**config.mk**
```make
export PLATFORM = ihp-sg13g2
export DESIGN_NAME = btn_conditioner
export DESIGN_NICKNAME = d
export VERILOG_FILES = /design/src/rtl/btn_conditioner.sv
export SDC_FILE = /design/constraint.sdc
export NUM_CORES = 1
export LEC_CHECK = 0
export ABC_CLOCK_PERIOD_IN_PS = 1900
export BUFFER_PORTS_ARGS = -buffer_cell sg13g2_buf_2
export CORE_ASPECT_RATIO = 0.5
export CORE_MARGIN = 35
export CORE_UTILIZATION = 33
export DETAILED_ROUTE_END_ITERATION = 12
export SKIP_CTS_REPAIR_TIMING = 1
export SLEW_MARGIN = 20
export SYNTH_ARGS = -nofsm -noshare
export SYNTH_HDL_FRONTEND = slang
export SYNTH_SLANG_ARGS = --single-unit
```
**constraint.sdc**
```tcl
create_clock -name clk -period 1.9 [get_ports clk]
set_input_delay 0.285 -clock clk [delete_from_list [all_inputs] [get_ports clk]]
set_output_delay 0.285 -clock clk [all_outputs]
set_load 0.1 [all_outputs]
```
**src/rtl/btn_conditioner.sv**
```systemverilog
// Debounced multi-channel button conditioner with press/release pulses and auto-repeat.
// 2-flop sync, then a stable-count debounce; level moves DEBOUNCE_CYCLES+2 edges after a held raw change.
module btn_conditioner #(
  parameter int              N_CH            = 4,
  parameter int              DEBOUNCE_CYCLES = 1000000,
  parameter int              REPEAT_DELAY    = 50000000,
  parameter int              REPEAT_PERIOD   = 10000000,
  parameter logic [N_CH-1:0] ACTIVE_LOW      = {N_CH{1'b0}}
) (
  input  logic            clk,
  input  logic            rst_n,
  input  logic [N_CH-1:0] raw,
  input  logic [N_CH-1:0] repeat_en,
  output logic [N_CH-1:0] level,
  output logic [N_CH-1:0] press,
  output logic [N_CH-1:0] released,
  output logic [N_CH-1:0] rpt,
  output logic [N_CH-1:0] long_hold,
  output logic            any_press
);

  localparam int DW   = $clog2(DEBOUNCE_CYCLES) + 1;
  localparam int HMAX = (REPEAT_DELAY > REPEAT_PERIOD) ? REPEAT_DELAY : REPEAT_PERIOD;
  localparam int HW   = $clog2(HMAX) + 1;

  localparam logic [DW-1:0] DB_LAST    = DW'(DEBOUNCE_CYCLES - 1);
  localparam logic [HW-1:0] DELAY_LAST = HW'(REPEAT_DELAY - 1);
  localparam logic [HW-1:0] PER_LAST   = HW'(REPEAT_PERIOD - 1);

  typedef enum logic [1:0] {IDLE, DELAY, REPEAT} state_t;

  logic [N_CH-1:0] sync1, sync2, sample, rise, fall;

  // Sync flops idle at the released raw level so a held button debounces as a fresh press.
  always_ff @(posedge clk or negedge rst_n) begin
    if (!rst_n) begin
      sync1 <= ACTIVE_LOW;
      sync2 <= ACTIVE_LOW;
    end else begin
      sync1 <= raw;
      sync2 <= sync1;
    end
  end

  assign sample = sync2 ^ ACTIVE_LOW;

  always_ff @(posedge clk or negedge rst_n) begin
    if (!rst_n) any_press <= 1'b0;
    else        any_press <= |rise;
  end

  for (genvar i = 0; i < N_CH; i++) begin : g_ch
    logic [DW-1:0] db_cnt;
    logic [HW-1:0] hold_cnt;
    logic          lvl_q, press_q, rel_q, rpt_q, long_q;
    state_t        state;

    assign rise[i] = !lvl_q && sample[i] && (db_cnt == DB_LAST);
    assign fall[i] = lvl_q && !sample[i] && (db_cnt == DB_LAST);

    always_ff @(posedge clk or negedge rst_n) begin
      if (!rst_n) begin
        db_cnt  <= '0;
        lvl_q   <= 1'b0;
        press_q <= 1'b0;
        rel_q   <= 1'b0;
      end else begin
        press_q <= rise[i];
        rel_q   <= fall[i];
        if (sample[i] == lvl_q) begin
          db_cnt <= '0;
        end else if (db_cnt == DB_LAST) begin
          lvl_q  <= ~lvl_q;
          db_cnt <= '0;
        end else begin
          db_cnt <= db_cnt + 1'b1;
        end
      end
    end

    // Dropping repeat_en or releasing always wins, so a re-enabled held key stays quiet.
    always_ff @(posedge clk or negedge rst_n) begin
      if (!rst_n) begin
        state    <= IDLE;
        hold_cnt <= '0;
        rpt_q    <= 1'b0;
        long_q   <= 1'b0;
      end else begin
        rpt_q <= 1'b0;
        if (fall[i] || !repeat_en[i]) begin
          state    <= IDLE;
          hold_cnt <= '0;
          long_q   <= 1'b0;
        end else begin
          case (state)
            IDLE: begin
              hold_cnt <= '0;
              if (rise[i]) state <= DELAY;
            end
            DELAY: begin
              if (hold_cnt == DELAY_LAST) begin
                rpt_q    <= 1'b1;
                long_q   <= 1'b1;
                hold_cnt <= '0;
                state    <= REPEAT;
              end else begin
                hold_cnt <= hold_cnt + 1'b1;
              end
            end
            REPEAT: begin
              if (hold_cnt == PER_LAST) begin
                rpt_q    <= 1'b1;
                hold_cnt <= '0;
              end else begin
                hold_cnt <= hold_cnt + 1'b1;
              end
            end
            default: state <= IDLE;
          endcase
        end
      end
    end

    assign level[i]     = lvl_q;
    assign press[i]     = press_q;
    assign released[i]  = rel_q;
    assign rpt[i]       = rpt_q;
    assign long_hold[i] = long_q;
  end

endmodule
```
; ---- Word level (Yosys, flattened, before mapping)
; Cells that the tools add are included.
; Widths: inputs -> output; s select.
[op_classes]
reduce_logical = 61
shifts = 0
mux = 68
n_div = 0
mul = 0
n_addsub = 8
bitwise_logic = 8
magnitude_cmp = 0
eq_ne = 36
[op_table]
columns = operator, count
row1 = $mux 27, 12
row2 = $pmux 27 s3, 4
row3 = $mux 21, 8
row4 = $add 27x1->27 const B, 4
row5 = $eq 27x24->1 const B, 4
row6 = $eq 27x26->1 const B, 4
row7 = $add 21x1->21 const B, 4
row8 = $eq 21x20->1 const B, 4
row9 = $mux 1, 24
row10 = $mux 2, 12
row11 = $ne 3x3->1 const B, 8
row12 = $pmux 2 s3, 4
row13 = $logic_and 1x1->1, 16
row14 = $reduce_and 2->1, 8
row15 = $reduce_bool 2->1, 8
row16 = $reduce_bool 4->1, 4
row17 = $logic_not 1->1, 12
row18 = $reduce_and 3->1, 4
row19 = $eq 2x1->1 const B, 4
row20 = $eq 2x2->1 const B, 4
row21 = $logic_not 2->1, 4
row22 = $ne 2x2->1 const B, 4
row23 = $not 1->1, 8
row24 = $pmux 1 s2, 4
row25 = other kinds (3), 9
[totals]
rom_bits = 0
mem_bits_rw = 0
wordCells = 216
mem_count = 0
latch_bits = 0
inputBits = 10
register_bits = 229
out_inout_bits = 21

; ---- Logic depth before layout (Yosys ltp)
; Gate-level depths: netlist of run 1.
[depth]
word_depth = 6
depth_mapped = 11
ltp_nobuf = 7

; ---- Worst setup path after synthesis of run 1
; No wires, ideal clock.
[synth_timing]
path_type = register -> register
startpoint = register g_ch[0].db_cnt[0]
endpoint = register g_ch[0].hold_cnt[15]
setup_slack_ps = 447
t_required_ps = 1779
n_path_buf = 3
period_less_slack_ps = 1453
t_arrival_ps = 1332
path_stages_with_launch = 11
setup_ps = 121
cell_sequence = dfrbpq_1 and4_1 buf_8 nand4_1 or4_1 buf_4 inv_8 o21ai_1 buf_4 or4_1 a21oi_2
[synth_between]
elab_chain_cells = 4
elab_cells_between_ends = 5
cone_classes = 1 x eq/ne / 1 x mux / 3 x reduce/logical
[synth_rtl]
columns = element, line
row1 = start: declaration, 53  ; logic [DW-1:0] db_cnt;
row2 = start signal: assignment, 76  ; db_cnt <= db_cnt + 1'b1;
row3 = $eq 21x20->1 *, 59  ; assign fall[i] = lvl_q && !sample[i] && (db_cnt == DB_LAST);
row4 = $logic_and 1x1->1 *, 59
row5 = net fall[0], 32  ; logic [N_CH-1:0] sync1, sync2, sample, rise, fall;
row6 = $logic_or 1x1->1 *, 90  ; if (fall[i] || !repeat_en[i]) begin
row7 = $reduce_bool 4->1 (no source line) or $mux 27 (tied branches), --
row8 = end signal: assignment, 107  ; hold_cnt <= hold_cnt + 1'b1;
row9 = end signal: assignment, 115  ; hold_cnt <= hold_cnt + 1'b1;
row10 = end: declaration, 54  ; logic [HW-1:0] hold_cnt;
; Mark *: on every way through the listed nets, which the timed path passes. The rest lies on a longest branch.
; A chain may end at the register's enable or synchronous reset.

; ---- Worst setup path in the final report of run 1
[layout_timing]
startpoint = register g_ch[2].db_cnt[15]
endpoint = register g_ch[2].hold_cnt[26]
[layout_between]
elab_chain_cells = 4
elab_cells_between_ends = 5
cone_classes = 1 x eq/ne / 1 x mux / 3 x reduce/logical
[layout_rtl]
columns = element, line
row1 = start: declaration, 53
row2 = start signal: assignment, 76
row3 = $eq 21x20->1 *, 59
row4 = $logic_and 1x1->1 *, 59
row5 = net fall[2], 32
row6 = $logic_or 1x1->1 *, 90
row7 = $reduce_bool 4->1 (no source line) or $mux 27 (tied branches), --
row8 = end signal: assignment, 107
row9 = end signal: assignment, 115
row10 = end: declaration, 54
; Marks and branches as above.

==> results of run 1 <==
## area by class of cell
class	instances	area, um^2	area share (%)
multi-input combinational	949	9570	39.8
timing repair buffer	127	1060	4.41
sequential	229	11200	46.6
inverter	56	323	1.34
clock buffer	42	1880	7.83
## flip-flops by register name (all words and copies together), names as in the netlist
signal	cells
g_ch.hold_cnt	108
g_ch.db_cnt	84
g_ch.state	8
g_ch.long_q	4
g_ch.lvl_q	4
g_ch.press_q	4
g_ch.rel_q	4
g_ch.rpt_q	4
sample	4
sync1	4
any_press	1
## through the flow
step	hold slack, ns	cells
after floorplan	0.184	1363
final	0.119	1403
after detailed placement	0.186	1361
after global routing	0.0634	1403
after CTS	0.0762	1403
after global placement	0.184	1361
## kinds of logic after synthesis
logic type / count (synthesis) / share of synthesized area (%)
buffers and inverters: 185 / 6.63
flip-flops: 229 / 50.4
AND/OR/NAND/NOR: 623 / 26.1
AO/OA/AOI/OAI: 186 / 7.70
XOR/XNOR: 137 / 8.93
multiplexers: 3 / 0.245
## cell usage in the layout (no fill, tap or decap), types with 19 or more instances in the layout
master,n
sg13g2_a21oi_1,101
sg13g2_and2_1,32
sg13g2_and4_1,22
sg13g2_buf_1,86
sg13g2_buf_16,41
sg13g2_buf_2,36
sg13g2_dfrbpq_1,229
sg13g2_inv_1,54
sg13g2_nand2_1,88
sg13g2_nand2b_1,19
sg13g2_nand3_1,58
sg13g2_nand4_1,54
sg13g2_nor2_1,178
sg13g2_nor3_1,29
sg13g2_nor4_1,34
sg13g2_o21ai_1,78
sg13g2_or3_1,34
sg13g2_xnor2_1,73
sg13g2_xor2_1,64
## power by group through the flow
stage	clock, W	sequential (W)	combinational (W)
floorplan	0	0.00662	0.0000452
global placement	0	0.00662	0.000155
detailed placement	0	0.00662	0.000156
CTS	0.00470	0.00657	0.000157
global route	0.00489	0.00657	0.000173
finish	0.00465	0.00657	0.000153
## layer usage
layer / vias to the layer above / share of wire (%)
Metal1: 4840 / -
Metal3: 100 / 42
Metal4: 0 / 1.4
Metal5: - / 0
Metal2: 4130 / 56
## worst max-delay path, cell delays in order, from the launching register on
cell and delay, ns:
sg13g2_dfrbpq_1 0.24, sg13g2_nor4_1 0.20, sg13g2_nand4_1 0.18, sg13g2_or4_1 0.31
sg13g2_inv_4 0.05, sg13g2_o21ai_1 0.17, sg13g2_buf_1 0.19, sg13g2_or3_1 0.18
sg13g2_a21oi_1 0.07
## worst max-delay path by stage
stage                                      end  slack [ns]
final                     g_ch[2].hold_cnt[26]        0.18
after global routing       g_ch[0].hold_cnt[8]        0.05
after CTS                 g_ch[2].hold_cnt[26]        0.19
after detailed placement  g_ch[2].hold_cnt[26]        0.18
after global placement    g_ch[0].hold_cnt[10]        0.22
after floorplan           g_ch[0].hold_cnt[15]        0.45
==> results.json, run 1 <==
{
  "outcome": "finished, final reports clean",
  "pre_cts_ws_ns": 0.177,
  "starting_density_of_the_core_pct": 34.1,
  "syn_area_per_cell_um2": 16.3,
  "synth.cell_area_um2": 22300,
  "power_frac_comb_pct": 1.3,
  "max_clock_freq_mhz": 581,
  "clkSlewWorstSetupHoldPaths_ns": 0.02,
  "gr-usage-metal4_pct": 0,
  "total_leakage_power_nw": 2690,
  "drv_fanout": 0,
  "portion_of_synthesized_cell_area_occupied_by_the_leading_cell_type_pct": 50.4,
  "detail_route.wirelength.metal2_mm": 19.5,
  "slew_headroom_pct": 83.7,
  "worst_skew_pair_latency_ns": 0.26,
  "antenna_found_initial": 0,
  "tap_cells": 0,
  "min-delay-path-class": "input pin to flip-flop",
  "detail_routed_net_length_per_standard_cell_um": 24.7,
  "totalWireLength_mm": 34.7,
  "synthCells": 1363,
  "p_clk_share_pct": 40.9,
  "cap_viol_max_count": 0,
  "slew_violations": 0,
  "syn2layout_area_growth_pct": 8.04,
  "placementRows": 47,
  "most_instantiated_flip_flop_cell_in_the_synthesis_netlist": "sg13g2_dfrbpq_1",
  "power.share.sequential_pct": 57.8,
  "routabilityCongestion": 0.453,
  "hpwl_mm": 25.6,
  "path_class": "flip-flop to flip-flop",
  "critPathArrivalTime_ns": 1.84,
  "grt_start_max_net_pins": 9,
  "switchingPower_w": 0.00159,
  "power_per_cell_area_nw_per_um2": 473,
  "dr.first_iter.drc_count": 361,
  "placedInstanceArea_um2": 22200,
  "finish.utilization_pct": 36.9,
  "final_critical_path_setup_slack_ns": 0.180,
  "drtPass1Iterations": 4,
  "floorplan.core_area_um2": 65200,
  "rsz0062_at_grt": "no",
  "yosysUniqueCellTypes": 35,
  "fillCellCount": 4047,
  "launch_point_of_the_critical_path": "g_ch[2].db_cnt[15]",
  "finalPower_w": 0.0114,
  "power_switching_share_pct": 14.0,
  "post_synth_most_frequent_cells": "229 x sg13g2_dfrbpq_1, 178 x sg13g2_nor2_1, 101 x sg13g2_a21oi_1",
  "synth.yosys.seq_area_share_pct": 50.4,
  "detail_route.drc_violations": 0,
  "reg2reg_setup_slack_ns": 0.18,
  "synth.ff_latch_count": 229,
  "cp_data_required_time_ns": 2.02,
  "cts_tree": "done",
  "global_route.usage.metal3_pct": 6.32,
  "setup.worst_path.end_class": "flip-flop",
  "wl_metal3_mm": 14.7,
  "finish.net_count": 1411,
  "antenna-diode-count": 0,
  "start_kind": "flip-flop",
  "die_height_um": 254,
  "clock_tree.buffer_depth": 3,
  "cts_buffers": 38,
  "timing.hold.worst_endpoint": "sync1[0]",
  "worst_r2r_src": "g_ch[2].db_cnt[15]",
  "rr_endpoint": "g_ch[2].hold_cnt[26]",
  "fin_area_um2": 24100,
  "internal-power_w": 0.00978,
  "number_of_warnings_printed_during_yosys_synthesis": 1,
  "cts_sinks": 229,
  "worst_hold_startpoint": "raw[0]",
  "post_synth_main_area_contributors": "sg13g2_dfrbpq_1 50%, sg13g2_nor2_1 5.8%, sg13g2_xnor2_1 4.8%, sg13g2_xor2_1 4.2%, sg13g2_a21oi_1 4.1%",
  "die_x_um": 437,
  "hold_viol": 0,
  "track_usage_pct": 4.06,
  "setup_tns_ns": 0,
  "drive_above_1_share_pct": 7.13,
  "overflow": 0,
  "area_leader_netlist": "sg13g2_dfrbpq_1",
  "grt_pass1_wl_mm": 57.4,
  "fin_worst_skew_ns": 0.00789,
  "cp_max_fo": 8,
  "number_of_cells_on_the_worst_hold_path": 1,
  "reg2reg_depth": 8,
  "gr-usage-metal2_pct": 10.3,
  "synth_nets": 1373,
  "wl_metal4_um": 493,
  "buffer_ports.inserted": 30,
  "first_global_vias": 9337,
  "top_level_ports": 31,
  "via_count": 9070,
  "vdd_ir_drop_max_mv": 11.3,
  "h-tree-depth": 3,
  "dieArea_um2": 111000,
  "clockRootBuffer": "sg13g2_buf_16",
  "final_period_minus_worst_setup_slack_ns": 1.72,
  "globalRoute.busiestLayer": "Metal2",
  "slew_at_the_pin_closest_to_its_max_slew_limit_ns": 0.408,
  "postRouteAntennaNets": 0,
  "timing.final.setup_violations": 0,
  "vias_per_cell": 6.46,
  "yosysMostFrequentCell": "sg13g2_dfrbpq_1",
  "fin_crit_sh_pct": 90.5
}
Power figures use the tool's default switching activity.
==> run 2: changes to the inputs <==
--- a/config.mk
+++ b/config.mk
@@ -6,7 +6,7 @@
 export NUM_CORES = 1
 export LEC_CHECK = 0
 export ABC_CLOCK_PERIOD_IN_PS = 1900
-export BUFFER_PORTS_ARGS = -buffer_cell sg13g2_buf_2
+export BUFFER_PORTS_ARGS = -buffer_cell sg13g2_buf_4
 export CORE_ASPECT_RATIO = 0.5
 export CORE_MARGIN = 35
 export CORE_UTILIZATION = 33
==> run 2 against run 1 <==
Largest power group unchanged. Clock skew down 0.0018 ns. Hold slack improved by 0.0015 ns. Setup slack worse by 0.017 ns. Die area stayed put. Clock power is essentially flat. Core utilization is 0.17 points higher. Highest routed layer is now Metal5. Flip-flop and latch count did not move. Non-clock buffer count rose by 1.
==> results.json, run 2 (synthesis gave the netlist of run 1 again) <==
{
  "outcome": "finished, final reports clean",
  "fin_crit_sh_pct": 91.4,
  "h-tree-depth": 3,
  "syn2layout_area_growth_pct": 8.53,
  "drv_fanout": 0,
  "hold_viol": 0,
  "first_global_vias": 9247,
  "cts_tree": "done",
  "setup_tns_ns": 0,
  "grt_pass1_wl_mm": 57.1,
  "rsz0062_at_grt": "no",
  "final-instance-count-excl-fill": 1404,
  "placed_cells": 1362,
  "detail_route.drc_violations": 0,
  "cts_sinks": 229,
  "dr.first_iter.drc_count": 305,
  "top_register": "g_ch.hold_cnt",
  "min-delay-path-class": "input pin to flip-flop",
  "placementRows": 47,
  "global_route.usage.metal3_pct": 6.49,
  "antenna_found_initial": 0,
  "fillCellCount": 4052,
  "dieArea_um2": 111000,
  "cp_data_required_time_ns": 2.02,
  "max_clock_freq_mhz": 576,
  "detail_route.wirelength.metal2_mm": 19.5,
  "buffer_ports.inserted": 30,
  "floorplan.core_area_um2": 65200,
  "critPathArrivalTime_ns": 1.86,
  "drive_above_1_share_pct": 6.77,
  "worst_skew_pair_latency_ns": 0.26,
  "slew_headroom_pct": 83.3,
  "track_usage_pct": 4.06,
  "slew_violations": 0,
  "wl_metal3_mm": 14.9,
  "final_period_minus_worst_setup_slack_ns": 1.74,
  "number_of_flip_flops_in_the_largest_register": 108,
  "drtPass1Iterations": 4,
  "via_count": 8988,
  "clockRootBuffer": "sg13g2_buf_16",
  "hpwl_mm": 25.7,
  "grt_start_max_net_pins": 9,
  "die_x_um": 437,
  "slew_at_the_pin_closest_to_its_max_slew_limit_ns": 0.418,
  "cts_buffers": 38,
  "vdd_ir_drop_max_mv": 7.43,
  "gr-usage-metal2_pct": 10.1,
  "postRouteAntennaNets": 0,
  "clock_tree.buffer_depth": 3,
  "power_per_cell_area_nw_per_um2": 471,
  "timing.final.setup_violations": 0,
  "pre_cts_ws_ns": 0.169,
  "fin_worst_skew_ns": 0.00613,
  "detail_routed_net_length_per_standard_cell_um": 24.8,
  "finish.net_count": 1412,
  "final_critical_path_setup_slack_ns": 0.163,
  "top_regs": "g_ch.hold_cnt: 108 flops, g_ch.db_cnt: 84 flops, g_ch.state: 8 flops",
  "top_level_ports": 31,
  "antenna-diode-count": 0,
  "path_class": "flip-flop to flip-flop",
  "routabilityCongestion": 0.454,
  "vias_per_cell": 6.40,
  "wl_metal4_um": 463,
  "start_kind": "flip-flop",
  "starting_density_of_the_core_pct": 34.1,
  "total_leakage_power_nw": 2690,
  "setup.worst_path.end_class": "flip-flop",
  "tap_cells": 0,
  "die_height_um": 254,
  "globalRoute.busiestLayer": "Metal2",
  "most_common_library_cell_in_the_layout_ignoring_fill_and_taps": "sg13g2_dfrbpq_1",
  "clkSlewWorstSetupHoldPaths_ns": 0.02,
  "overflow": 0,
  "totalWireLength_mm": 34.8,
  "cp_max_fo": 8,
  "cap_viol_max_count": 0,
  "gr-usage-metal4_pct": 0.00372,
  "layout_common_cells": "229 x sg13g2_dfrbpq_1, 178 x sg13g2_nor2_1, 101 x sg13g2_a21oi_1, 92 x sg13g2_buf_1, 88 x sg13g2_nand2_1"
}
run 2: path summary, 6_finish.rpt:
kind,end,start,cells after the start,slack (ns)
worst max register to register,g_ch[2].hold_cnt[14],g_ch[2].db_cnt[18],8,0.16
worst min-delay path,sync1[2],raw[2],1,0.12
worst min register to register,sample[2],sync1[2],0,0.19
worst max-delay path,g_ch[2].hold_cnt[14],g_ch[2].db_cnt[18],8,0.16
max in group asynchronous,g_ch[2].hold_cnt[15],rst_n,4,1.00
min in group asynchronous,g_ch[0].state[1],rst_n,1,0.27
run 2: power by group:
| group | switching, W | total [W] | internal (W) |
|---|---|---|---|
| clock | 0.00149 | 0.00466 | 0.00318 |
| combinational | 0.000105 | 0.000148 | 0.0000428 |
| sequential | 0.0000166 | 0.00657 | 0.00656 |
| total | 0.00161 | 0.0114 | 0.00977 |
run 2: area by class of cell:
class | count | area [um^2] | share of cell area, %
Clock buffer | 42 | 1880 | 7.80
Inverter | 56 | 323 | 1.34
Multi-Input combinational cell | 949 | 9570 | 39.6
Sequential cell | 229 | 11200 | 46.4
Timing Repair Buffer | 128 | 1170 | 4.84
run 2: through the flow:
stage	total power (W)	cell area [um^2]	util (%)	hold WS, ns
finish	0.0114	24200	37.0	0.120
global route	0.0116	24200	37.0	0.0721
CTS	0.0114	24200	37.0	0.0763
detailed placement	0.00677	22300	34.1	0.186
global placement	0.00677	22300	34.1	0.187
floorplan	0.00667	22300	-	0.184
run 2: worst max-delay path, cell delays in order, from the launching register on:
cell	delay (ns)
sg13g2_dfrbpq_1	0.20
sg13g2_nand4_1	0.18
sg13g2_or4_1	0.22
sg13g2_or4_1	0.32
sg13g2_inv_4	0.05
sg13g2_o21ai_1	0.21
sg13g2_buf_1	0.19
sg13g2_or3_1	0.17
sg13g2_a21oi_1	0.07
run 2: metal layers:
metal	vias to the layer above	share of wire [%]
Metal4	2	1.3
Metal5	-	0.040
Metal1	4842	-
Metal2	4051	56
Metal3	93	43
==> run 3: changes to the inputs <==
--- a/config.mk
+++ b/config.mk
@@ -11,6 +11,7 @@
 export CORE_MARGIN = 35
 export CORE_UTILIZATION = 33
 export DETAILED_ROUTE_END_ITERATION = 12
+export MAX_ROUTING_LAYER = Metal4
 export SKIP_CTS_REPAIR_TIMING = 1
 export SLEW_MARGIN = 20
 export SYNTH_ARGS = -nofsm -noshare
==> run 3 against run 2 <==
Maximum frequency about the same. Sequential power is essentially flat. Clock-buffer cell count unchanged. Register-to-register slack is essentially flat. Wire length hardly changed. Non-clock buffer count stayed put. Critical path depth unchanged. Setup slack got worse by 0.0016 ns. Global-route usage grew 1.5 points. Die area is the same. Largest cell class unchanged.
==> results.json, run 3 (synthesis gave the netlist of run 1 again) <==
{
  "hold_viol": 0,
  "vias_per_cell": 6.40,
  "most_repeated_library_cell_on_the_critical_path": "sg13g2_or4_1",
  "critPathMaxStageDelay_ns": 0.32,
  "fin_worst_skew_ns": 0.00733,
  "dieArea_um2": 111000,
  "placementRows": 47,
  "power.share.sequential_pct": 57.7,
  "delay_heaviest_family_cp": "simple AND/OR/NAND/NOR gates",
  "critical_path.slowest_cell": "sg13g2_or4_1",
  "slew_violations": 0,
  "cts_sinks": 229,
  "cap_viol_max_count": 0,
  "hpwl_mm": 25.7,
  "power_switching_share_pct": 14.1,
  "totalWireLength_mm": 34.8,
  "crit_path_capture": "g_ch[2].hold_cnt[14]",
  "finish.net_count": 1412,
  "grt_pass1_wl_mm": 57.1,
  "power_per_cell_area_nw_per_um2": 471,
  "die_x_um": 437,
  "slew_at_the_pin_closest_to_its_max_slew_limit_ns": 0.417,
  "detail_route.drc_violations": 0,
  "reg2reg_setup_slack_ns": 0.16,
  "h-tree-depth": 3,
  "tap_cells": 0,
  "p_clk_share_pct": 41.0,
  "routabilityCongestion": 0.555,
  "fin_crit_sh_pct": 91.5,
  "path_class": "flip-flop to flip-flop",
  "fillCellCount": 4052,
  "clock_tree.buffer_depth": 3,
  "reg2reg_depth": 8,
  "drive_above_1_share_pct": 6.77,
  "internal-power_w": 0.00977,
  "clockRootBuffer": "sg13g2_buf_16",
  "clkSlewWorstSetupHoldPaths_ns": 0.02,
  "cts_buffers": 38,
  "rr_endpoint": "g_ch[2].hold_cnt[14]",
  "via_count": 8992,
  "slew_headroom_pct": 83.4,
  "detail_routed_net_length_per_standard_cell_um": 24.8,
  "switchingPower_w": 0.00160,
  "cp_cell_sequence": "nand4_1 > or4_1 > or4_1 > inv_4 > o21ai_1 > buf_1 > or3_1 > a21oi_1",
  "start_kind": "flip-flop",
  "cp_max_fo": 8,
  "number_of_flip_flops_in_the_largest_register": 108,
  "placedInstanceArea_um2": 22300,
  "drtPass1Iterations": 4,
  "worst_r2r_src": "g_ch[2].db_cnt[18]",
  "top_regs": "g_ch.hold_cnt: 108 flops, g_ch.db_cnt: 84 flops, g_ch.state: 8 flops",
  "postRouteAntennaNets": 0,
  "cp.depth": 8,
  "final_period_minus_worst_setup_slack_ns": 1.74,
  "power_frac_comb_pct": 1.3,
  "launch_point_of_the_critical_path": "g_ch[2].db_cnt[18]",
  "cp_data_required_time_ns": 2.02,
  "layout_common_cells": "229 x sg13g2_dfrbpq_1, 178 x sg13g2_nor2_1, 101 x sg13g2_a21oi_1, 92 x sg13g2_buf_1, 88 x sg13g2_nand2_1",
  "top_register": "g_ch.hold_cnt",
  "timing.final.setup_violations": 0,
  "antenna_found_initial": 0,
  "min-delay-path-class": "input pin to flip-flop",
  "buffer_ports.inserted": 30,
  "drv_fanout": 0,
  "first_global_vias": 9307,
  "fin_area_um2": 24200,
  "cts_tree": "done",
  "dr.first_iter.drc_count": 300,
  "grt_start_max_net_pins": 9,
  "overflow": 0,
  "track_usage_pct": 5.59,
  "die_height_um": 254,
  "floorplan.core_area_um2": 65200,
  "top_level_ports": 31,
  "starting_density_of_the_core_pct": 34.1,
  "worst_skew_pair_latency_ns": 0.26,
  "setup.worst_path.end_class": "flip-flop",
  "most_common_library_cell_in_the_layout_ignoring_fill_and_taps": "sg13g2_dfrbpq_1",
  "total_leakage_power_nw": 2690,
  "syn2layout_area_growth_pct": 8.53,
  "setup_tns_ns": 0,
  "outcome": "finished, final reports clean",
  "critPathArrivalTime_ns": 1.86,
  "rsz0062_at_grt": "no",
  "cp.buffers_inverters": 2,
  "vdd_ir_drop_max_mv": 7.44,
  "antenna-diode-count": 0,
  "max_clock_freq_mhz": 575
}
[run 3: cell counts in the layout (fill, tap and decap cells not counted)]
Identical to the previous run, type by type.
[run 3: worst min-delay path by stage]
stage | cells after the start | slack (ns) | to | startpoint
2_1_floorplan | 0 | 0.18 | sample[0] | sync1[0]
3_3_place_gp | 0 | 0.19 | sample[2] | sync1[2]
3_5_place_dp | 0 | 0.19 | sample[2] | sync1[2]
4_1_cts | 1 | 0.08 | sync1[2] | raw[2]
5_1_grt | 1 | 0.07 | sync1[2] | raw[2]
6_report | 1 | 0.12 | sync1[2] | raw[2]
[run 3: power by group through the flow]
| stage | logic, W | clock network (W) | registers (W) |
|---|---|---|---|
| global placement | 0.000151 | 0 | 0.00662 |
| floorplan | 0.0000452 | 0 | 0.00662 |
| finish | 0.000147 | 0.00466 | 0.00657 |
| detailed placement | 0.000151 | 0 | 0.00662 |
| global route | 0.000167 | 0.00491 | 0.00657 |
| CTS | 0.000152 | 0.00472 | 0.00657 |
[run 3: per-stage QoR]
stage	total power [W]	instances	util [%]	hold slack, ns	worst slack (ns)
floorplan	0.00667	1363	-	0.184	0.447
global placement	0.00677	1362	34.1	0.187	0.238
detailed placement	0.00677	1362	34.1	0.186	0.169
CTS	0.0114	1404	37.0	0.0763	0.170
global route	0.0116	1404	37.0	0.0711	0.0654
finish	0.0114	1404	37.0	0.119	0.161
[run 3: layout make-up]
cell class,count,area [um^2],share of cell area (%)
flip-flops and latches,229,11200,46.4
multi-input cells,949,9570,39.6
clock buffers,42,1880,7.80
repair buffers,128,1170,4.84
inverters,56,323,1.34
[run 3: worst reg2reg max path, stage delays in order (launching register included)]
cell and delay [ns]:
sg13g2_dfrbpq_1 0.20, sg13g2_nand4_1 0.18, sg13g2_or4_1 0.22, sg13g2_or4_1 0.32, sg13g2_inv_4 0.05, sg13g2_o21ai_1 0.20, sg13g2_buf_1 0.20, sg13g2_or3_1 0.17
sg13g2_a21oi_1 0.07
[run 3: per-layer routing]
layer   track usage, %  vias up  wire (um)
Metal5               -        -          0
Metal4         0.00372        0        406
Metal3            6.49       94      14900
Metal2            10.1     4057      19500
Metal1               -     4841          -
